==> src/rtl/s27_pkg.sv <==
// s27_pkg
// Shared definitions for the scan-inserted s27 benchmark array.
//   - S27_STATE_W      : state flops per channel (G5, G6, G7)
//   - chain positions  : where each state flop sits in the packed {G5,G6,G7} state
//   - S27_DEFAULT_POLY : default MISR feedback taps
//   - s27_mode_e       : what a clock edge does to the state (reset/shift/hold/functional)
//   - s27_mode()       : edge priority RST > SE > HOLD > functional
//   - s27_next()       : pure s27 combinational cloud, returns {next_state, g17}
package s27_pkg;

    localparam int S27_STATE_W = 3;

    // Packed state is {G5, G6, G7}; G5 is first in the scan chain and G7 is last.
    localparam int S27_G5_POS = 2;
    localparam int S27_G6_POS = 1;
    localparam int S27_G7_POS = 0;

    localparam logic [15:0] S27_DEFAULT_POLY = 16'h100B;

    typedef enum logic [1:0] {
        MODE_RESET,
        MODE_SHIFT,
        MODE_HOLD,
        MODE_FUNC
    } s27_mode_e;

    function automatic s27_mode_e s27_mode(input logic rst, input logic se, input logic hold);
        if (rst) begin
            return MODE_RESET;
        end
        if (se) begin
            return MODE_SHIFT;
        end
        if (hold) begin
            return MODE_HOLD;
        end
        return MODE_FUNC;
    endfunction

    // Gate-for-gate copy of the s27 netlist so fault sites map back to the original.
    function automatic logic [S27_STATE_W:0] s27_next(
        input logic [S27_STATE_W-1:0] state,
        input logic                   g0,
        input logic                   g1,
        input logic                   g2,
        input logic                   g3
    );
        logic g5, g6, g7;
        logic g8, g9, g10, g11, g12, g13, g14, g15, g16;
        g5  = state[S27_G5_POS];
        g6  = state[S27_G6_POS];
        g7  = state[S27_G7_POS];
        g14 = ~g0;
        g12 = ~(g1 | g7);
        g8  = g14 & g6;
        g15 = g12 | g8;
        g16 = g3 | g8;
        g9  = ~(g15 & g16);
        g11 = ~(g5 | g9);
        g10 = ~(g14 | g11);
        g13 = ~(g2 | g12);
        return {g10, g11, g13, ~g11};
    endfunction

endpackage

==> src/rtl/s27_core.sv <==
// s27_core
// One s27 channel: next-state cloud plus the three state flops with a
// scan/hold/functional mux in front of them.
//   ck       : clock, rising edge
//   rst      : synchronous active-high reset, clears the state
//   se       : scan enable, state shifts G5 -> G6 -> G7 with scan_in entering G5
//   hold     : freezes the state when se is low
//   scan_in  : serial input into G5
//   g0..g3   : primary inputs
//   scan_out : G7 flop output, feeds the next channel's scan_in
//   g17c     : combinational G17 from current state and inputs
module s27_core
    import s27_pkg::*;
(
    input  logic ck,
    input  logic rst,
    input  logic se,
    input  logic hold,
    input  logic scan_in,
    input  logic g0,
    input  logic g1,
    input  logic g2,
    input  logic g3,
    output logic scan_out,
    output logic g17c
);

    logic [S27_STATE_W-1:0] state_q;
    logic [S27_STATE_W-1:0] state_d;
    logic [S27_STATE_W:0]   cloud;
    s27_mode_e              mode;

    assign cloud    = s27_next(state_q, g0, g1, g2, g3);
    assign mode     = s27_mode(rst, se, hold);
    assign scan_out = state_q[S27_G7_POS];
    assign g17c     = cloud[0];

    // Pick what the state flops load on the next edge. A shift moves every
    // flop one place toward G7, so the packed state simply slides right with
    // scan_in landing in G5.
    always_comb begin
        state_d = state_q;
        case (mode)
            MODE_RESET: state_d = '0;
            MODE_SHIFT: state_d = {scan_in, state_q[S27_G5_POS:S27_G6_POS]};
            MODE_FUNC:  state_d = cloud[S27_STATE_W:1];
            default:    state_d = state_q;
        endcase
    end

    // State register with synchronous reset.
    always_ff @(posedge ck) begin
        if (rst) begin
            state_q <= '0;
        end else begin
            state_q <= state_d;
        end
    end

endmodule

==> src/rtl/s27_scan_array.sv <==
// s27_scan_array
// NCH independent s27 channels on one clock, stitched into a single scan
// chain (ch0.G5 first, ch(NCH-1).G7 last), with an optional G17 output
// register and a Galois MISR compacting the G17 port.
//   ck        : clock, rising edge
//   rst       : synchronous active-high reset
//   se        : scan enable (1 = shift)
//   si / so   : scan in (ch0.G5) / scan out (ch(NCH-1).G7)
//   hold      : freezes state, output register and MISR when se is low
//   g0..g3    : per-channel primary inputs, bit c drives channel c
//   g17       : per-channel primary output
//   misr_en   : MISR absorbs g17 on functional edges
//   misr_sig  : current MISR signature
module s27_scan_array
    import s27_pkg::*;
#(
    parameter int                NCH       = 1,
    parameter int                REG_OUT   = 0,
    parameter int                MISR_W    = 16,
    parameter logic [MISR_W-1:0] MISR_POLY = MISR_W'(S27_DEFAULT_POLY)
)(
    input  logic              ck,
    input  logic              rst,
    input  logic              se,
    input  logic              si,
    output logic              so,
    input  logic              hold,
    input  logic [NCH-1:0]    g0,
    input  logic [NCH-1:0]    g1,
    input  logic [NCH-1:0]    g2,
    input  logic [NCH-1:0]    g3,
    output logic [NCH-1:0]    g17,
    input  logic              misr_en,
    output logic [MISR_W-1:0] misr_sig
);

    // The MISR must be wide enough to absorb every channel and to have a
    // feedback bit distinct from its input bit.
    if (NCH < 1 || NCH > MISR_W || MISR_W < 2) begin : g_bad_params
        $error("s27_scan_array: need 1 <= NCH <= MISR_W and MISR_W >= 2");
    end

    logic [NCH:0]       chain;
    logic [NCH-1:0]     g17c;
    logic [MISR_W-1:0]  sig_q;
    logic [MISR_W-1:0]  sig_d;
    s27_mode_e          mode;

    assign mode     = s27_mode(rst, se, hold);
    assign chain[0] = si;
    assign so       = chain[NCH];
    assign misr_sig = sig_q;

    for (genvar c = 0; c < NCH; c++) begin : g_ch
        s27_core u_core (
            .ck       (ck),
            .rst      (rst),
            .se       (se),
            .hold     (hold),
            .scan_in  (chain[c]),
            .g0       (g0[c]),
            .g1       (g1[c]),
            .g2       (g2[c]),
            .g3       (g3[c]),
            .scan_out (chain[c+1]),
            .g17c     (g17c[c])
        );
    end

    if (REG_OUT != 0) begin : g_out_reg
        logic [NCH-1:0] g17_q;

        // Registered G17 only advances on functional edges; reset value is
        // all-ones so a fresh part shows a recognisable idle pattern.
        always_ff @(posedge ck) begin
            if (rst) begin
                g17_q <= '1;
            end else if (mode == MODE_FUNC) begin
                g17_q <= g17c;
            end
        end

        assign g17 = g17_q;
    end else begin : g_out_comb
        assign g17 = g17c;
    end

    // Galois MISR step: shift left, fold the outgoing MSB back through the
    // tap polynomial, then xor in whatever the g17 port shows this cycle.
    always_comb begin
        sig_d = {sig_q[MISR_W-2:0], 1'b0};
        if (sig_q[MISR_W-1]) begin
            sig_d = sig_d ^ MISR_POLY;
        end
        sig_d = sig_d ^ MISR_W'(g17);
    end

    // Signature register; it only moves on enabled functional edges.
    always_ff @(posedge ck) begin
        if (rst) begin
            sig_q <= '0;
        end else if (mode == MODE_FUNC && misr_en) begin
            sig_q <= sig_d;
        end
    end

endmodule

==> config.mk <==
export PLATFORM = ihp-sg13g2
export DESIGN_NAME = s27_scan_array
export DESIGN_NICKNAME = d
export VERILOG_FILES = /design/src/rtl/s27_pkg.sv /design/src/rtl/s27_core.sv /design/src/rtl/s27_scan_array.sv
export SDC_FILE = /design/constraint.sdc
export NUM_CORES = 1
export LEC_CHECK = 0
export BUFFER_PORTS_ARGS = -buffer_cell sg13g2_buf_1
export CAP_MARGIN = 15
export CORE_UTILIZATION = 30
export CTS_CLUSTER_DIAMETER = 80
export DETAILED_ROUTE_END_ITERATION = 8
export GPL_ROUTABILITY_DRIVEN = 0
export PLACE_DENSITY = 0.49
export SYNTH_ARGS = -nofsm -noshare
export SYNTH_HDL_FRONTEND = slang
export SYNTH_HIERARCHICAL = 1
export SYNTH_SLANG_ARGS = --single-unit
==> constraint.sdc <==
create_clock -name ck -period 2.5 [get_ports ck]
set_clock_uncertainty 0.2 [all_clocks]
set_input_delay 0.375 -clock ck [delete_from_list [all_inputs] [get_ports ck]]
set_output_delay 0.375 -clock ck [all_outputs]
set_load 0.05 [all_outputs]
## Word-level counts from Yosys, hierarchy flattened

Index checks and enable logic that the tools add are counted.

| word-level totals | value |
|---|---|
| output and inout bits | 18 |
| logic and storage cells | 37 |
| input port bits | 10 |
| flip-flop bits (word level) | 19 |

| operators by class | value |
|---|---|
| equality and inequality tests | 2 |
| reduce and logical (&&, ||, !) cells | 3 |
| bitwise logic cells | 16 |
| muxes and demuxes | 14 |

Operator list:

| operator | number |
|---|---|
| 16-bit by 1-bit XOR with 16-bit output | 1 |
| 13-bit 2-to-1 mux | 1 |
| 2-bit 2-to-1 mux | 6 |
| 3-bit one-hot mux with 3 select lines | 1 |
| 1-bit 2-to-1 mux | 6 |
| 1-bit inverter | 6 |
| 1-bit bitwise OR | 6 |
| 4-bit inverter | 1 |
| 3-bit nonzero test | 1 |
| 1-bit AND | 2 |
| 2-bit by 1-bit equality test with 1-bit output, second input constant | 1 |
| 2-bit equality test, second input constant | 1 |
| 2-bit logical NOT | 1 |
| 1-bit logical AND | 1 |

## Depth between registers and ports, before layout

Gate-level depths: netlist (run 1).

| depth | value |
|---|---|
| depth in word-level cells | 10 |
| mapped depth | 5 |
| gate-level depth less buffers | 5 |

## By module

Netlist (run 1), hierarchy kept.

By module, submodules not included:

| module | instances | cells an instance | sequential area each (um^2) | area an instance (um^2) |
|---|---|---|---|---|
| s27_scan_array | 1 | 70 | 783.8 | 1455.1 |
| s27_core | 1 | 26 | 147.0 | 352.0 |

## Worst setup path before layout (run 1)

OpenSTA, ideal clock, no wires.

| timing | value |
|---|---|
| kind | input port to flip-flop |
| start point | input port g3 |
| end point | register sig_q[0], in the netlist misr_sig[0] |
| stages | 5 |
| buffers on the path | 0 |
| required time | 2.181 ns |
| setup slack | 0.975 ns |
| setup time | 0.119 ns |
| arrival time | 1.206 ns |
| cells stage by stage | inv_2 > nor3_2 > o21ai_1 > xor2_1 > mux2_1 |

| on the way | value |
|---|---|
| word-level cells in the longest chain between the ends | 5 |

Ends and longest elaborated chain:

| item | RTL line | text |
|---|---|---|
| from (decl) | s27_scan_array.sv:31 | `input logic [NCH-1:0] g3,` |
| 1-bit bitwise OR | s27_pkg.sv:57 | `g16 = g3 \| g8;` |
| 1-bit AND | s27_pkg.sv:58 | `g9 = ~(g15 & g16);` |
| 1-bit inverter | s27_pkg.sv:58 |  |
| 1-bit bitwise OR | s27_pkg.sv:59 | `g11 = ~(g5 \| g9);` |
| via g17 | s27_scan_array.sv:32 | `output logic [NCH-1:0] g17,` |
| 16-bit by 1-bit XOR with 16-bit output | s27_scan_array.sv:95 | `sig_d = sig_d ^ MISR_W'(g17);` |
| to (signal assigned) | s27_scan_array.sv:103 | `sig_q <= sig_d;` |
| to (decl) | s27_scan_array.sv:45 | `logic [MISR_W-1:0] sig_q;` |

The timed path passes the listed nets, and every way through them passes these cells.
A chain may end at the register's enable or synchronous reset.

## Worst setup path in the final report (run 1)

| timing | value |
|---|---|
| start point | input port g3 |
| end point | output port g17 |

| on the way | value |
|---|---|
| word-level cells in the longest chain between the ends | 4 |

Ends and longest elaborated chain:

| item | RTL line |
|---|---|
| 1-bit bitwise OR | s27_pkg.sv:57 |
| 1-bit AND | s27_pkg.sv:58 |
| 1-bit inverter | s27_pkg.sv:58 |
| 1-bit bitwise OR | s27_pkg.sv:59 |
| to (decl) | s27_scan_array.sv:32 |

Every way passes these cells.

==> results_tabular.tex, run 1 <==
\begin{tabular}{lr}
\hline
Metric & Value \\
\hline
\multicolumn{2}{l}{\textbf{Outcome}} \\
Run status & complete, no violations \\
\multicolumn{2}{l}{\textbf{Route}} \\
Number of violations reported at the end of detailed-routing iteration 0 & between 40 and 50 \\
Number of vias in the routed layout & $\sim$640 \\
Post-route antenna net violation count & 0 \\
Final Routed Wirelength & 2.82 mm \\
Per-cell routed wire length & 20.9 µm \\
Via/cell ratio & 4.73 \\
DRC viols & 0 \\
Count of TritonRoute iterations in the first routing pass & 3 \\
\multicolumn{2}{l}{\textbf{Worst setup path}} \\
Worst endpoint data arrival time & between 900 and 1000 ps \\
Cell type of the slowest stage on the worst timing path & sg13g2\_buf\_1 \\
Critical path startpoint category & primary input \\
CP peak stage delay & about 210 ps \\
Req. time, crit path & approximately 1900 ps \\
Critical path cell sequence & buf\_1 > inv\_2 > nor3\_2 > o21ai\_1 > buf\_1 \\
Crit Path Max Fanout & 3 \\
Cell with the most instances on the worst path & sg13g2\_buf\_1 \\
Reg2reg path depth & 4 \\
Critical Setup Path Class & in -> out \\
Sort of element at the end of the critical path & primary output \\
\multicolumn{2}{l}{\textbf{Clock tree}} \\
H-tree depth & 2 \\
CTS-repair resized insts & 0 \\
Cell chosen for the clock root & sg13g2\_buf\_4 \\
Clock Path Buffers & 2 \\
Clock tree sinks & 19 \\
Number of buffers inserted by post-CTS setup repair & 0 \\
Source-to-sink clock delay at the later pin of the worst-skew pair & 190 ps \\
Clock-pin slew reported for the worst setup and hold paths after clock tree synthesis & 40 ps \\
Post-CTS Hold Buffers & 0 \\
Clock tree from TritonCTS & done \\
TritonCTS buffer count & 5 \\
\multicolumn{2}{l}{\textbf{Timing}} \\
Worst Max-Slew Pin Slew & between 200 and 250 ps \\
Max-Slew Margin vs Limit & 90.8\% \\
Fmax & approximately 660 MHz \\
RSZ-0062 raised after global routing & false \\
Number of failing setup endpoints in the final timing report & 0 \\
Crit path time final & 1510 ps \\
Hold violation total from the final report & 0 \\
Worst slack on hold paths & 112 ps \\
Sum Neg Setup Slack & 0 ps \\
Pins over their fanout limit & 0 \\
Max-slew violation total from the final report & 0 \\
Final cycle utilization of the critical path & 60.3\% \\
\multicolumn{2}{l}{\textbf{Yosys}} \\
Proportion of synthesized chip area in sequential cells & 51.5\% \\
Area share of the largest cell type after synthesis & 51.5\% \\
Mean instance size in the synthesized netlist & roughly 19 µm² \\
Netlist cell types & 18 \\
Post-Syn Instances & 96 \\
Cell area after technology mapping & 0.00181 mm² \\
Synth top area cells & sg13g2\_dfrbpq\_1, sg13g2\_mux2\_1, sg13g2\_nor2b\_1 \\
Number of warning messages in the yosys log & 4 \\
Post-synthesis register bit count & 19 \\
Cell taking the most area after synthesis & sg13g2\_dfrbpq\_1 \\
\multicolumn{2}{l}{\textbf{Layout}} \\
Most common cell after layout, fill and taps aside & sg13g2\_buf\_1 \\
NumNets Final & between 100 and 150 \\
Share of cells above drive strength 1 & 6.67\% \\
Fin cells & 135 \\
Area of all placed cells without fillers & 0.00209 mm² \\
Layout overhead on the synthesized area & 15.8\% \\
Commonest non-fill, non-tap cells in the layout & sg13g2\_buf\_1, sg13g2\_dfrbpq\_1, sg13g2\_tiehi \\
ANT cells & 0 \\
Final standard cell utilization of the core & 35.8\% \\
\multicolumn{2}{l}{\textbf{Min path}} \\
Hold depth & 2 \\
Kind of path behind the tightest hold check & reg -> reg \\
\multicolumn{2}{l}{\textbf{Global route}} \\
Number of antenna violations at the first check in global routing & 0 \\
Pin count of the biggest net entering global routing & 9 \\
Wire length of the first global-routing pass & between 4 and 5 mm \\
Overall track demand over capacity in global routing & 3.47\% \\
Global route overflow & 0 \\
Via count of the first global-routing pass & around 740 \\
\multicolumn{2}{l}{\textbf{Place}} \\
Buffers on Ports & 27 \\
Dpl hpwl & 2.29 mm \\
Placed inst area & just over 0.002 mm² \\
Cell count after placement & 129 \\
\multicolumn{2}{l}{\textbf{Floorplanning}} \\
Core Rows & 20 \\
Area of the core & between 0.005 and 0.006 mm² \\
Die Area & 0.0127 mm² \\
Vert. Die Dim & 113 µm \\
Tap Count & 0 \\
Floorplan die width & 113 µm \\
I/O pin cnt & 28 \\
Starting density of the core & 30.9\% \\
\multicolumn{2}{l}{\textbf{Power and ir drop}} \\
Static leakage & around 240 nW \\
Power density cells & 284 mW/mm² \\
VDD IR max & between 1 and 1.5 mV \\
\multicolumn{2}{l}{\textbf{Job}} \\
Number of maximum-capacitance constraint violations & 0 \\
\hline
\end{tabular}
==> worst max-delay path: cells and delay by family <==
kind                   cells  cell delay [ps]
buffers and inverters      3              300
and+or+nand+nor            1              130
AOI/OAI and AO/OA          1              130
==> power breakdown <==
| part | internal, mW | switching, mW |
|---|---|---|
| sequential | 0.415 | 0.00200 |
| clock | 0.0746 | 0.0673 |
| combinational | 0.0120 | 0.0217 |
==> final timing paths <==
| check | start | to | slack [ps] |
|---|---|---|---|
| setup / recovery | g3 | g17 | 990 |
| hold / removal | g_ch[0].u_core/state_q[1] | g_ch[0].u_core/state_q[0] | 110 |
| setup reg to reg | g_ch[0].u_core/state_q[0] | misr_sig[0] | 1470 |
| hold reg to reg | g_ch[0].u_core/state_q[1] | g_ch[0].u_core/state_q[0] | 110 |
==> area by class of cell <==
class	instances	area [µm²]
tie	19	138
timing repair buffer	31	225
fill	393	3750
multi-input combinational	56	695
clock buffer	5	72.6
clock inverter	1	5.44
inverter	4	25.4
sequential	19	931
==> cell usage after synthesis <==
library cell,n
sg13g2_nand3b_1,1
sg13g2_mux2_1,16
sg13g2_inv_1,2
sg13g2_nor3_2,1
sg13g2_nor2b_1,17
sg13g2_o21ai_1,3
sg13g2_a21oi_1,6
sg13g2_nand2b_1,1
sg13g2_xor2_1,4
sg13g2_dfrbpq_1,19
sg13g2_nand2_1,1
sg13g2_buf_8,2
sg13g2_nor4_2,1
sg13g2_a221oi_1,1
sg13g2_nor2_1,4
sg13g2_tiehi,2
sg13g2_inv_2,2
sg13g2_buf_1,13
==> stage by stage <==
step	power, mW	setup WS, ps
after floorplan	0.447	975
after global placement	0.456	994
after detailed placement	0.456	995
after CTS	0.601	991
after global routing	0.620	934
final	0.593	994
==> metal layers <==
| metal | global-route usage [%] | vias up | routed length (µm) |
|---|---|---|---|
| Metal3 | 5.81 | 0 | 1300 |
| Metal4 | 0 | 0 | 0 |
| Metal2 | 8.37 | 258 | 1530 |
| Metal5 | 0 | - | 0 |
| Metal1 | - | 381 | - |
==> flip-flops by register name (all words and copies together), names as in the netlist <==
signal	flops
misr_sig	16
g_ch.u_core/state_q	3
==> cell families (layout without fill, tap and decap cells) <==
kind of cell	count (synthesis)	count (layout)	synth area share, %
simple gates	26	26	13.9
flops	19	19	51.5
buf+inv	19	41	9.24
mux	16	16	16.1
compound gates	10	10	5.32
xor+xnor	4	4	3.21
other cells	2	19	0.803
Power figures use the tool's default switching activity.
==> run 2: changes to the inputs <==
PLACE_DENSITY = 0.51   (was 0.49)
clock period = 1.33 ns   (was 2.5 ns; I/O delays follow)
==> results_tabular.tex, run 2 (same netlist as run 1, synthesis figures left out) <==
\begin{tabular}{lr}
\hline
Metric & Value \\
\hline
\multicolumn{2}{l}{\textbf{Outcome}} \\
Run status & complete, no violations \\
\multicolumn{2}{l}{\textbf{Floorplanning}} \\
Die Area & 0.0127 mm² (unchanged) \\
Area of the core & 0.00584 mm² (unchanged) \\
Starting density of the core & 30.9\% (unchanged) \\
Tap Count & 0 (unchanged) \\
I/O pin cnt & 28 (unchanged) \\
Floorplan die width & 113 µm (unchanged) \\
Vert. Die Dim & 113 µm (unchanged) \\
Core Rows & 20 (unchanged) \\
\multicolumn{2}{l}{\textbf{Timing}} \\
Worst slack on hold paths & 33.2 ps (-78.4 ps) \\
Worst Max-Slew Pin Slew & 228 ps (-1.89 ps) \\
Fmax & approximately 800 MHz \\
Crit path time final & roughly 1200 ps \\
Max-slew violation total from the final report & 0 (unchanged) \\
RSZ-0062 raised after global routing & false \\
Max-Slew Margin vs Limit & 90.9\% (about the same) \\
Number of failing setup endpoints in the final timing report & 0 (unchanged) \\
Hold violation total from the final report & 0 (unchanged) \\
Pins over their fanout limit & 0 (unchanged) \\
Final cycle utilization of the critical path & 93.7\% \\
\multicolumn{2}{l}{\textbf{Clock tree}} \\
Clock-pin slew reported for the worst setup and hold paths after clock tree synthesis & 40 ps (about the same) \\
Source-to-sink clock delay at the later pin of the worst-skew pair & 190 ps (about the same) \\
Clock tree from TritonCTS & done \\
CTS-repair resized insts & 0 (unchanged) \\
Cell chosen for the clock root & sg13g2\_buf\_4 \\
Clock tree sinks & 19 (unchanged) \\
Post-CTS Hold Buffers & 0 (unchanged) \\
H-tree depth & 2 (unchanged) \\
Number of buffers inserted by post-CTS setup repair & 0 (unchanged) \\
TritonCTS buffer count & 5 (unchanged) \\
Clock Path Buffers & 2 (unchanged) \\
\multicolumn{2}{l}{\textbf{Global route}} \\
Via count of the first global-routing pass & 724 (-1.8\%) \\
Pin count of the biggest net entering global routing & 9 (unchanged) \\
Overall track demand over capacity in global routing & 3.48\% (+0.0083 points) \\
Number of antenna violations at the first check in global routing & 0 (unchanged) \\
Global route overflow & 0 (unchanged) \\
Wire length of the first global-routing pass & 4.65 mm (+0.32\%) \\
\multicolumn{2}{l}{\textbf{Route}} \\
Via/cell ratio & 4.84 (+2.3\%) \\
Detail Route Metal3 WL & 1.40 mm (+7.6\%) \\
Final Routed Wirelength & 2.96 mm (+5.0\%) \\
Number of vias in the routed layout & 673 (+5.3\%) \\
Number of violations reported at the end of detailed-routing iteration 0 & 49 (+6.5\%) \\
Wl on Metal2 & 1.55 mm (+1.6\%) \\
Post-route antenna net violation count & 0 (unchanged) \\
Count of TritonRoute iterations in the first routing pass & 3 (unchanged) \\
Wire length on Metal4 & 18 µm (+18 µm) \\
Per-cell routed wire length & 21.3 µm (+1.9\%) \\
DRC viols & 0 (unchanged) \\
\multicolumn{2}{l}{\textbf{Min path}} \\
Kind of path behind the tightest hold check & in -> reg \\
\multicolumn{2}{l}{\textbf{Power and ir drop}} \\
VDD IR max & 1.97 mV (+72\%) \\
Static leakage & 238 nW (about the same) \\
Power density cells & 538 mW/mm² (+90\%) \\
Overall power of the completed layout & 1.14 mW (+92\%) \\
\multicolumn{2}{l}{\textbf{Worst setup path}} \\
Critical Setup Path Class & reg -> out \\
Cell type of the slowest stage on the worst timing path & sg13g2\_buf\_1 \\
Req. time, crit path & 930 ps (-990 ps) \\
Critical path startpoint category & register \\
Sort of element at the end of the critical path & primary output \\
Critical path cell sequence & nor2b\_1 > o21ai\_1 > buf\_1 \\
CP peak stage delay & 240 ps (+30 ps) \\
Worst endpoint data arrival time & 850 ps (-80 ps) \\
Crit Path Max Fanout & 3 (unchanged) \\
\multicolumn{2}{l}{\textbf{Layout}} \\
NumNets Final & 148 (+1.4\%) \\
ANT cells & 0 (unchanged) \\
Storage cell area & 933 µm² (+0.19\%) \\
Area of all placed cells without fillers & 0.00212 mm² (+1.5\%) \\
Share of cells above drive strength 1 & 7.19\% (+0.53 points) \\
Fill cell count & 388 (-1.3\%) \\
Flip-flop count of the largest register, all copies and words added & 16 (unchanged) \\
Most common cell after layout, fill and taps aside & sg13g2\_buf\_1 \\
Commonest non-fill, non-tap cells in the layout & sg13g2\_buf\_1, sg13g2\_tiehi, sg13g2\_dfrbpq\_1 \\
Layout overhead on the synthesized area & 17.5\% \\
Combined area of the multi-input logic cells & 695 µm² (unchanged) \\
\multicolumn{2}{l}{\textbf{Place}} \\
Dpl hpwl & 2.27 mm (-0.87\%) \\
Buffers on Ports & 27 (unchanged) \\
Placed inst area & 0.00203 mm² (+0.81\%) \\
\multicolumn{2}{l}{\textbf{Job}} \\
Number of maximum-capacitance constraint violations & 0 (unchanged) \\
\hline
\end{tabular}
-- run 2: where the power goes --
group	internal, mW	switching, mW	total (mW)
clock network	0.157	0.134	0.292
logic	0.0234	0.0420	0.0654
registers	0.781	0.00387	0.785
total	0.961	0.180	1.14
-- run 2: worst paths after layout --
path                                   from                        end  slack, ps  cells past startpoint
setup reg to reg  g_ch[0].u_core/state_q[0]                misr_sig[0]        330                      4
setup / recovery  g_ch[0].u_core/state_q[1]                        g17         80                      3
hold reg to reg   g_ch[0].u_core/state_q[1]  g_ch[0].u_core/state_q[0]        110                      2
hold / removal                           si  g_ch[0].u_core/state_q[2]         30                      3
-- run 2: per-layer routing --
layer / vias up / GRT usage, % / part of all wire, %
Metal1: 384 / - / -
Metal2: 282 / 8.75 / 52
Metal3: 7 / 5.55 / 47
Metal4: 0 / 0 / 0.61
Metal5: - / 0 / 0
-- run 2: cell type report --
cell class	instances	share of cell area, %
flip-flops and latches	19	43.9
multi-input cells	56	32.7
repair buffers	33	11.3
tie cells	19	6.50
clock buffers	7	4.10
inverters	4	1.20
clock inverters	1	0.256
-- run 2: per-stage QoR --
stage	worst slack (ps)	utilization, %	setup TNS, ps	cells
after floorplan	-75.3	-	-75.3	113
after global placement	94.6	34.8	0	131
after detailed placement	76.6	34.8	0	131
after CTS	51.8	36.3	0	139
after global routing	5.63	36.3	0	139
final	83.3	36.3	0	139
-- run 2: critical path, delay by kind of cell (launching register included) --
kind	cells	cell delay, ps
buf+inv	1	240
simple gates	1	80
flops	1	190
compound gates	1	150
==> run 3: changes to the inputs <==
ABC_AREA = 1   (was not set)
PLACE_DENSITY = 0.6   (was 0.51)
clock period = 1.1 ns   (was 1.33 ns; I/O delays follow)
==> results_tabular.tex, run 3 <==
\begin{tabular}{lr}
\hline
Metric & Value \\
\hline
\multicolumn{2}{l}{\textbf{Yosys}} \\
Top-count cell post-synth & sg13g2\_nand2\_2 \\
Number of warning messages in the yosys log & 4 (unchanged) \\
Netlist cell types & 18 (unchanged) \\
Mean instance size in the synthesized netlist & 15.2 µm² (-19\%) \\
Cell types with the highest counts after synthesis & sg13g2\_nand2\_2, sg13g2\_nand2\_1, sg13g2\_dfrbpq\_1, sg13g2\_nor2b\_1, sg13g2\_buf\_1 \\
Dominant register cell in the synthesized netlist & sg13g2\_dfrbpq\_1 \\
Area share of the largest cell type after synthesis & 44.0\% (-7.5 points) \\
Post-Syn Instances & 139 (+45\%) \\
Cell area after technology mapping & 0.00212 mm² (+17\%) \\
Proportion of synthesized chip area in sequential cells & 44.0\% (-7.5 points) \\
Cell taking the most area after synthesis & sg13g2\_dfrbpq\_1 \\
Synth top area cells & sg13g2\_dfrbpq\_1, sg13g2\_nand2\_2, sg13g2\_nand2\_1 \\
Post-synthesis register bit count & 19 (unchanged) \\
\multicolumn{2}{l}{\textbf{Floorplanning}} \\
Vert. Die Dim & 119 µm (+5.6\%) \\
Die Area & 0.0142 mm² (+12\%) \\
Area of the core & 0.00663 mm² (+13\%) \\
I/O pin cnt & 28 (unchanged) \\
Starting density of the core & 31.9\% (+0.98 points) \\
Core Rows & 21 (+5.0\%) \\
Floorplan die width & 119 µm (+5.6\%) \\
Tap Count & 0 (unchanged) \\
\multicolumn{2}{l}{\textbf{Timing}} \\
Hold violation total from the final report & 0 (unchanged) \\
Pins over their fanout limit & 0 (unchanged) \\
Number of failing setup endpoints in the final timing report & 0 (unchanged) \\
Fmax & 948 MHz \\
Max-slew violation total from the final report & 0 (unchanged) \\
Sum Neg Setup Slack & 0 ps (unchanged) \\
Max-Slew Margin vs Limit & 91.0\% (about the same) \\
RSZ-0062 raised after global routing & true \\
Crit path time final & 1060 ps \\
Worst Max-Slew Pin Slew & 227 ps (-1.32 ps) \\
Final cycle utilization of the critical path & 95.9\% \\
\multicolumn{2}{l}{\textbf{Route}} \\
Wl on Metal2 & 1.60 mm (+3.4\%) \\
Wire length on Metal4 & 19 µm (+5.6\%) \\
Via/cell ratio & 4.56 (-5.7\%) \\
Number of vias in the routed layout & 849 (+26\%) \\
Per-cell routed wire length & 18.0 µm (-15\%) \\
Count of TritonRoute iterations in the first routing pass & 3 (unchanged) \\
DRC viols & 0 (unchanged) \\
Number of violations reported at the end of detailed-routing iteration 0 & 28 (-43\%) \\
Post-route antenna net violation count & 0 (unchanged) \\
Final Routed Wirelength & 3.36 mm (+13\%) \\
Detail Route Metal3 WL & 1.73 mm (+24\%) \\
\multicolumn{2}{l}{\textbf{Power and ir drop}} \\
VDD IR max & 9.49 mV (+380\%) \\
Power density cells & 556 mW/mm² (+3.5\%) \\
Static leakage & 265 nW (+12\%) \\
Overall power of the completed layout & 1.38 mW (+21\%) \\
\multicolumn{2}{l}{\textbf{Clock tree}} \\
Clock tree from TritonCTS & done \\
Clock Path Buffers & 2 (unchanged) \\
Cell chosen for the clock root & sg13g2\_buf\_4 \\
H-tree depth & 2 (unchanged) \\
TritonCTS buffer count & 5 (unchanged) \\
Clock tree sinks & 19 (unchanged) \\
Clock-pin slew reported for the worst setup and hold paths after clock tree synthesis & 40 ps (about the same) \\
Source-to-sink clock delay at the later pin of the worst-skew pair & 190 ps (about the same) \\
\multicolumn{2}{l}{\textbf{Global route}} \\
Number of antenna violations at the first check in global routing & 0 (unchanged) \\
Pin count of the biggest net entering global routing & 9 (unchanged) \\
Global route overflow & 0 (unchanged) \\
Wire length of the first global-routing pass & 5.56 mm (+20\%) \\
Via count of the first global-routing pass & 954 (+32\%) \\
Overall track demand over capacity in global routing & 3.60\% (+0.12 points) \\
\multicolumn{2}{l}{\textbf{Layout}} \\
Fill cell count & 454 (+17\%) \\
Commonest non-fill, non-tap cells in the layout & sg13g2\_nand2\_2, sg13g2\_buf\_1, sg13g2\_nand2\_1 \\
ANT cells & 0 (unchanged) \\
Layout overhead on the synthesized area & 17.2\% \\
NumNets Final & 197 (+33\%) \\
Share of cells above drive strength 1 & 31.2\% (+24 points) \\
Flip-flop count of the largest register, all copies and words added & 16 (unchanged) \\
Most common cell after layout, fill and taps aside & sg13g2\_nand2\_2 \\
Fin cells & 186 (+34\%) \\
\multicolumn{2}{l}{\textbf{Worst setup path}} \\
Crit Path Max Fanout & 3 (unchanged) \\
Req. time, crit path & 730 ps (-200 ps) \\
Critical Setup Path Class & reg -> out \\
Sort of element at the end of the critical path & primary output \\
Critical path startpoint category & register \\
Worst endpoint data arrival time & 690 ps (-160 ps) \\
Launching point of the worst reg2reg path & g\_ch[0].u\_core/state\_q[0] \\
Worst setup path startpoint & g\_ch[0].u\_core/state\_q[0] \\
\multicolumn{2}{l}{\textbf{Job}} \\
Number of maximum-capacitance constraint violations & 0 (unchanged) \\
\multicolumn{2}{l}{\textbf{Place}} \\
Cell count after placement & 177 (+35\%) \\
Dpl hpwl & 2.72 mm (+20\%) \\
Buffers on Ports & 27 (unchanged) \\
\multicolumn{2}{l}{\textbf{Outcome}} \\
Run status & complete, no violations \\
\multicolumn{2}{l}{\textbf{Min path}} \\
Worst Min Path Start & misr\_en \\
Kind of path behind the tightest hold check & in -> reg \\
\hline
\end{tabular}
==> run 3: worst paths after layout <==
path / endpoint / slack, ps / depth (start not counted)
setup / recovery: g17 / 40 / 5
hold / removal: misr_sig[1] / 50 / 5
setup reg to reg: misr_sig[0] / 110 / 8
hold reg to reg: misr_sig[6] / 90 / 2
==> run 3: cell type report <==
class	count	area, µm²	share of cell area [%]
clock inverter	1	5.44	0.220
timing repair buffer	40	347	14.0
tie	19	138	5.56
multi-input combinational	96	940	37.9
inverter	6	43.5	1.76
sequential	19	933	37.6
clock buffer	5	72.6	2.93
==> run 3: worst max-delay path, cell delays in order, from the launching register on <==
cell,delay (ps)
sg13g2_dfrbpq_2,190
sg13g2_nor2_2,60
sg13g2_nand2_2,50
sg13g2_nand2_2,40
sg13g2_nand2_2,60
sg13g2_buf_8,100
==> run 3: through the flow <==
stage               area [µm²]  worst slack (ps)  utilization, %  hold WS (ps)
detailed placement        2340              40.3            35.3          84.1
floorplan                 2240             -7.95               -          71.1
finish                    2480              44.8            37.4          45.6
global route              2480             -1.22            37.4          50.7
global placement          2340              46.4            35.3          91.0
CTS                       2480              8.75            37.4          40.5
==> run 3: layer usage <==
layer	share of wire [%]	vias up	track usage, %
Metal1	-	498	-
Metal2	48	349	7.56
Metal3	52	2	6.86
Metal4	0.57	0	0
Metal5	0	-	0
==> run 3: report_power, final <==
group          switching [mW]  internal (mW)  total, mW
Sequential            0.00539          0.946      0.952
Clock                   0.153          0.170      0.323
Combinational          0.0640         0.0405      0.105
==> run 3: repair_timing <==
item                                   CTS  global route
endpoints found under the hold margin    2             0
setup endpoints to repair                1             2
hold buffers                             2             0
setup buffers                            1             0
gates cloned                             0             0
resized for setup                        3             1
==> run 3: cell families after synthesis <==
kind of cell              count (synthesis)  synth area share (%)
and+or+nand+nor                          91                  41.3
buffers and inverters                    22                  10.9
DFF                                      19                  44.0
xor gates and xnor gates                  4                  2.74
other                                     2                 0.686
AOI/OAI and AO/OA                         1                 0.429
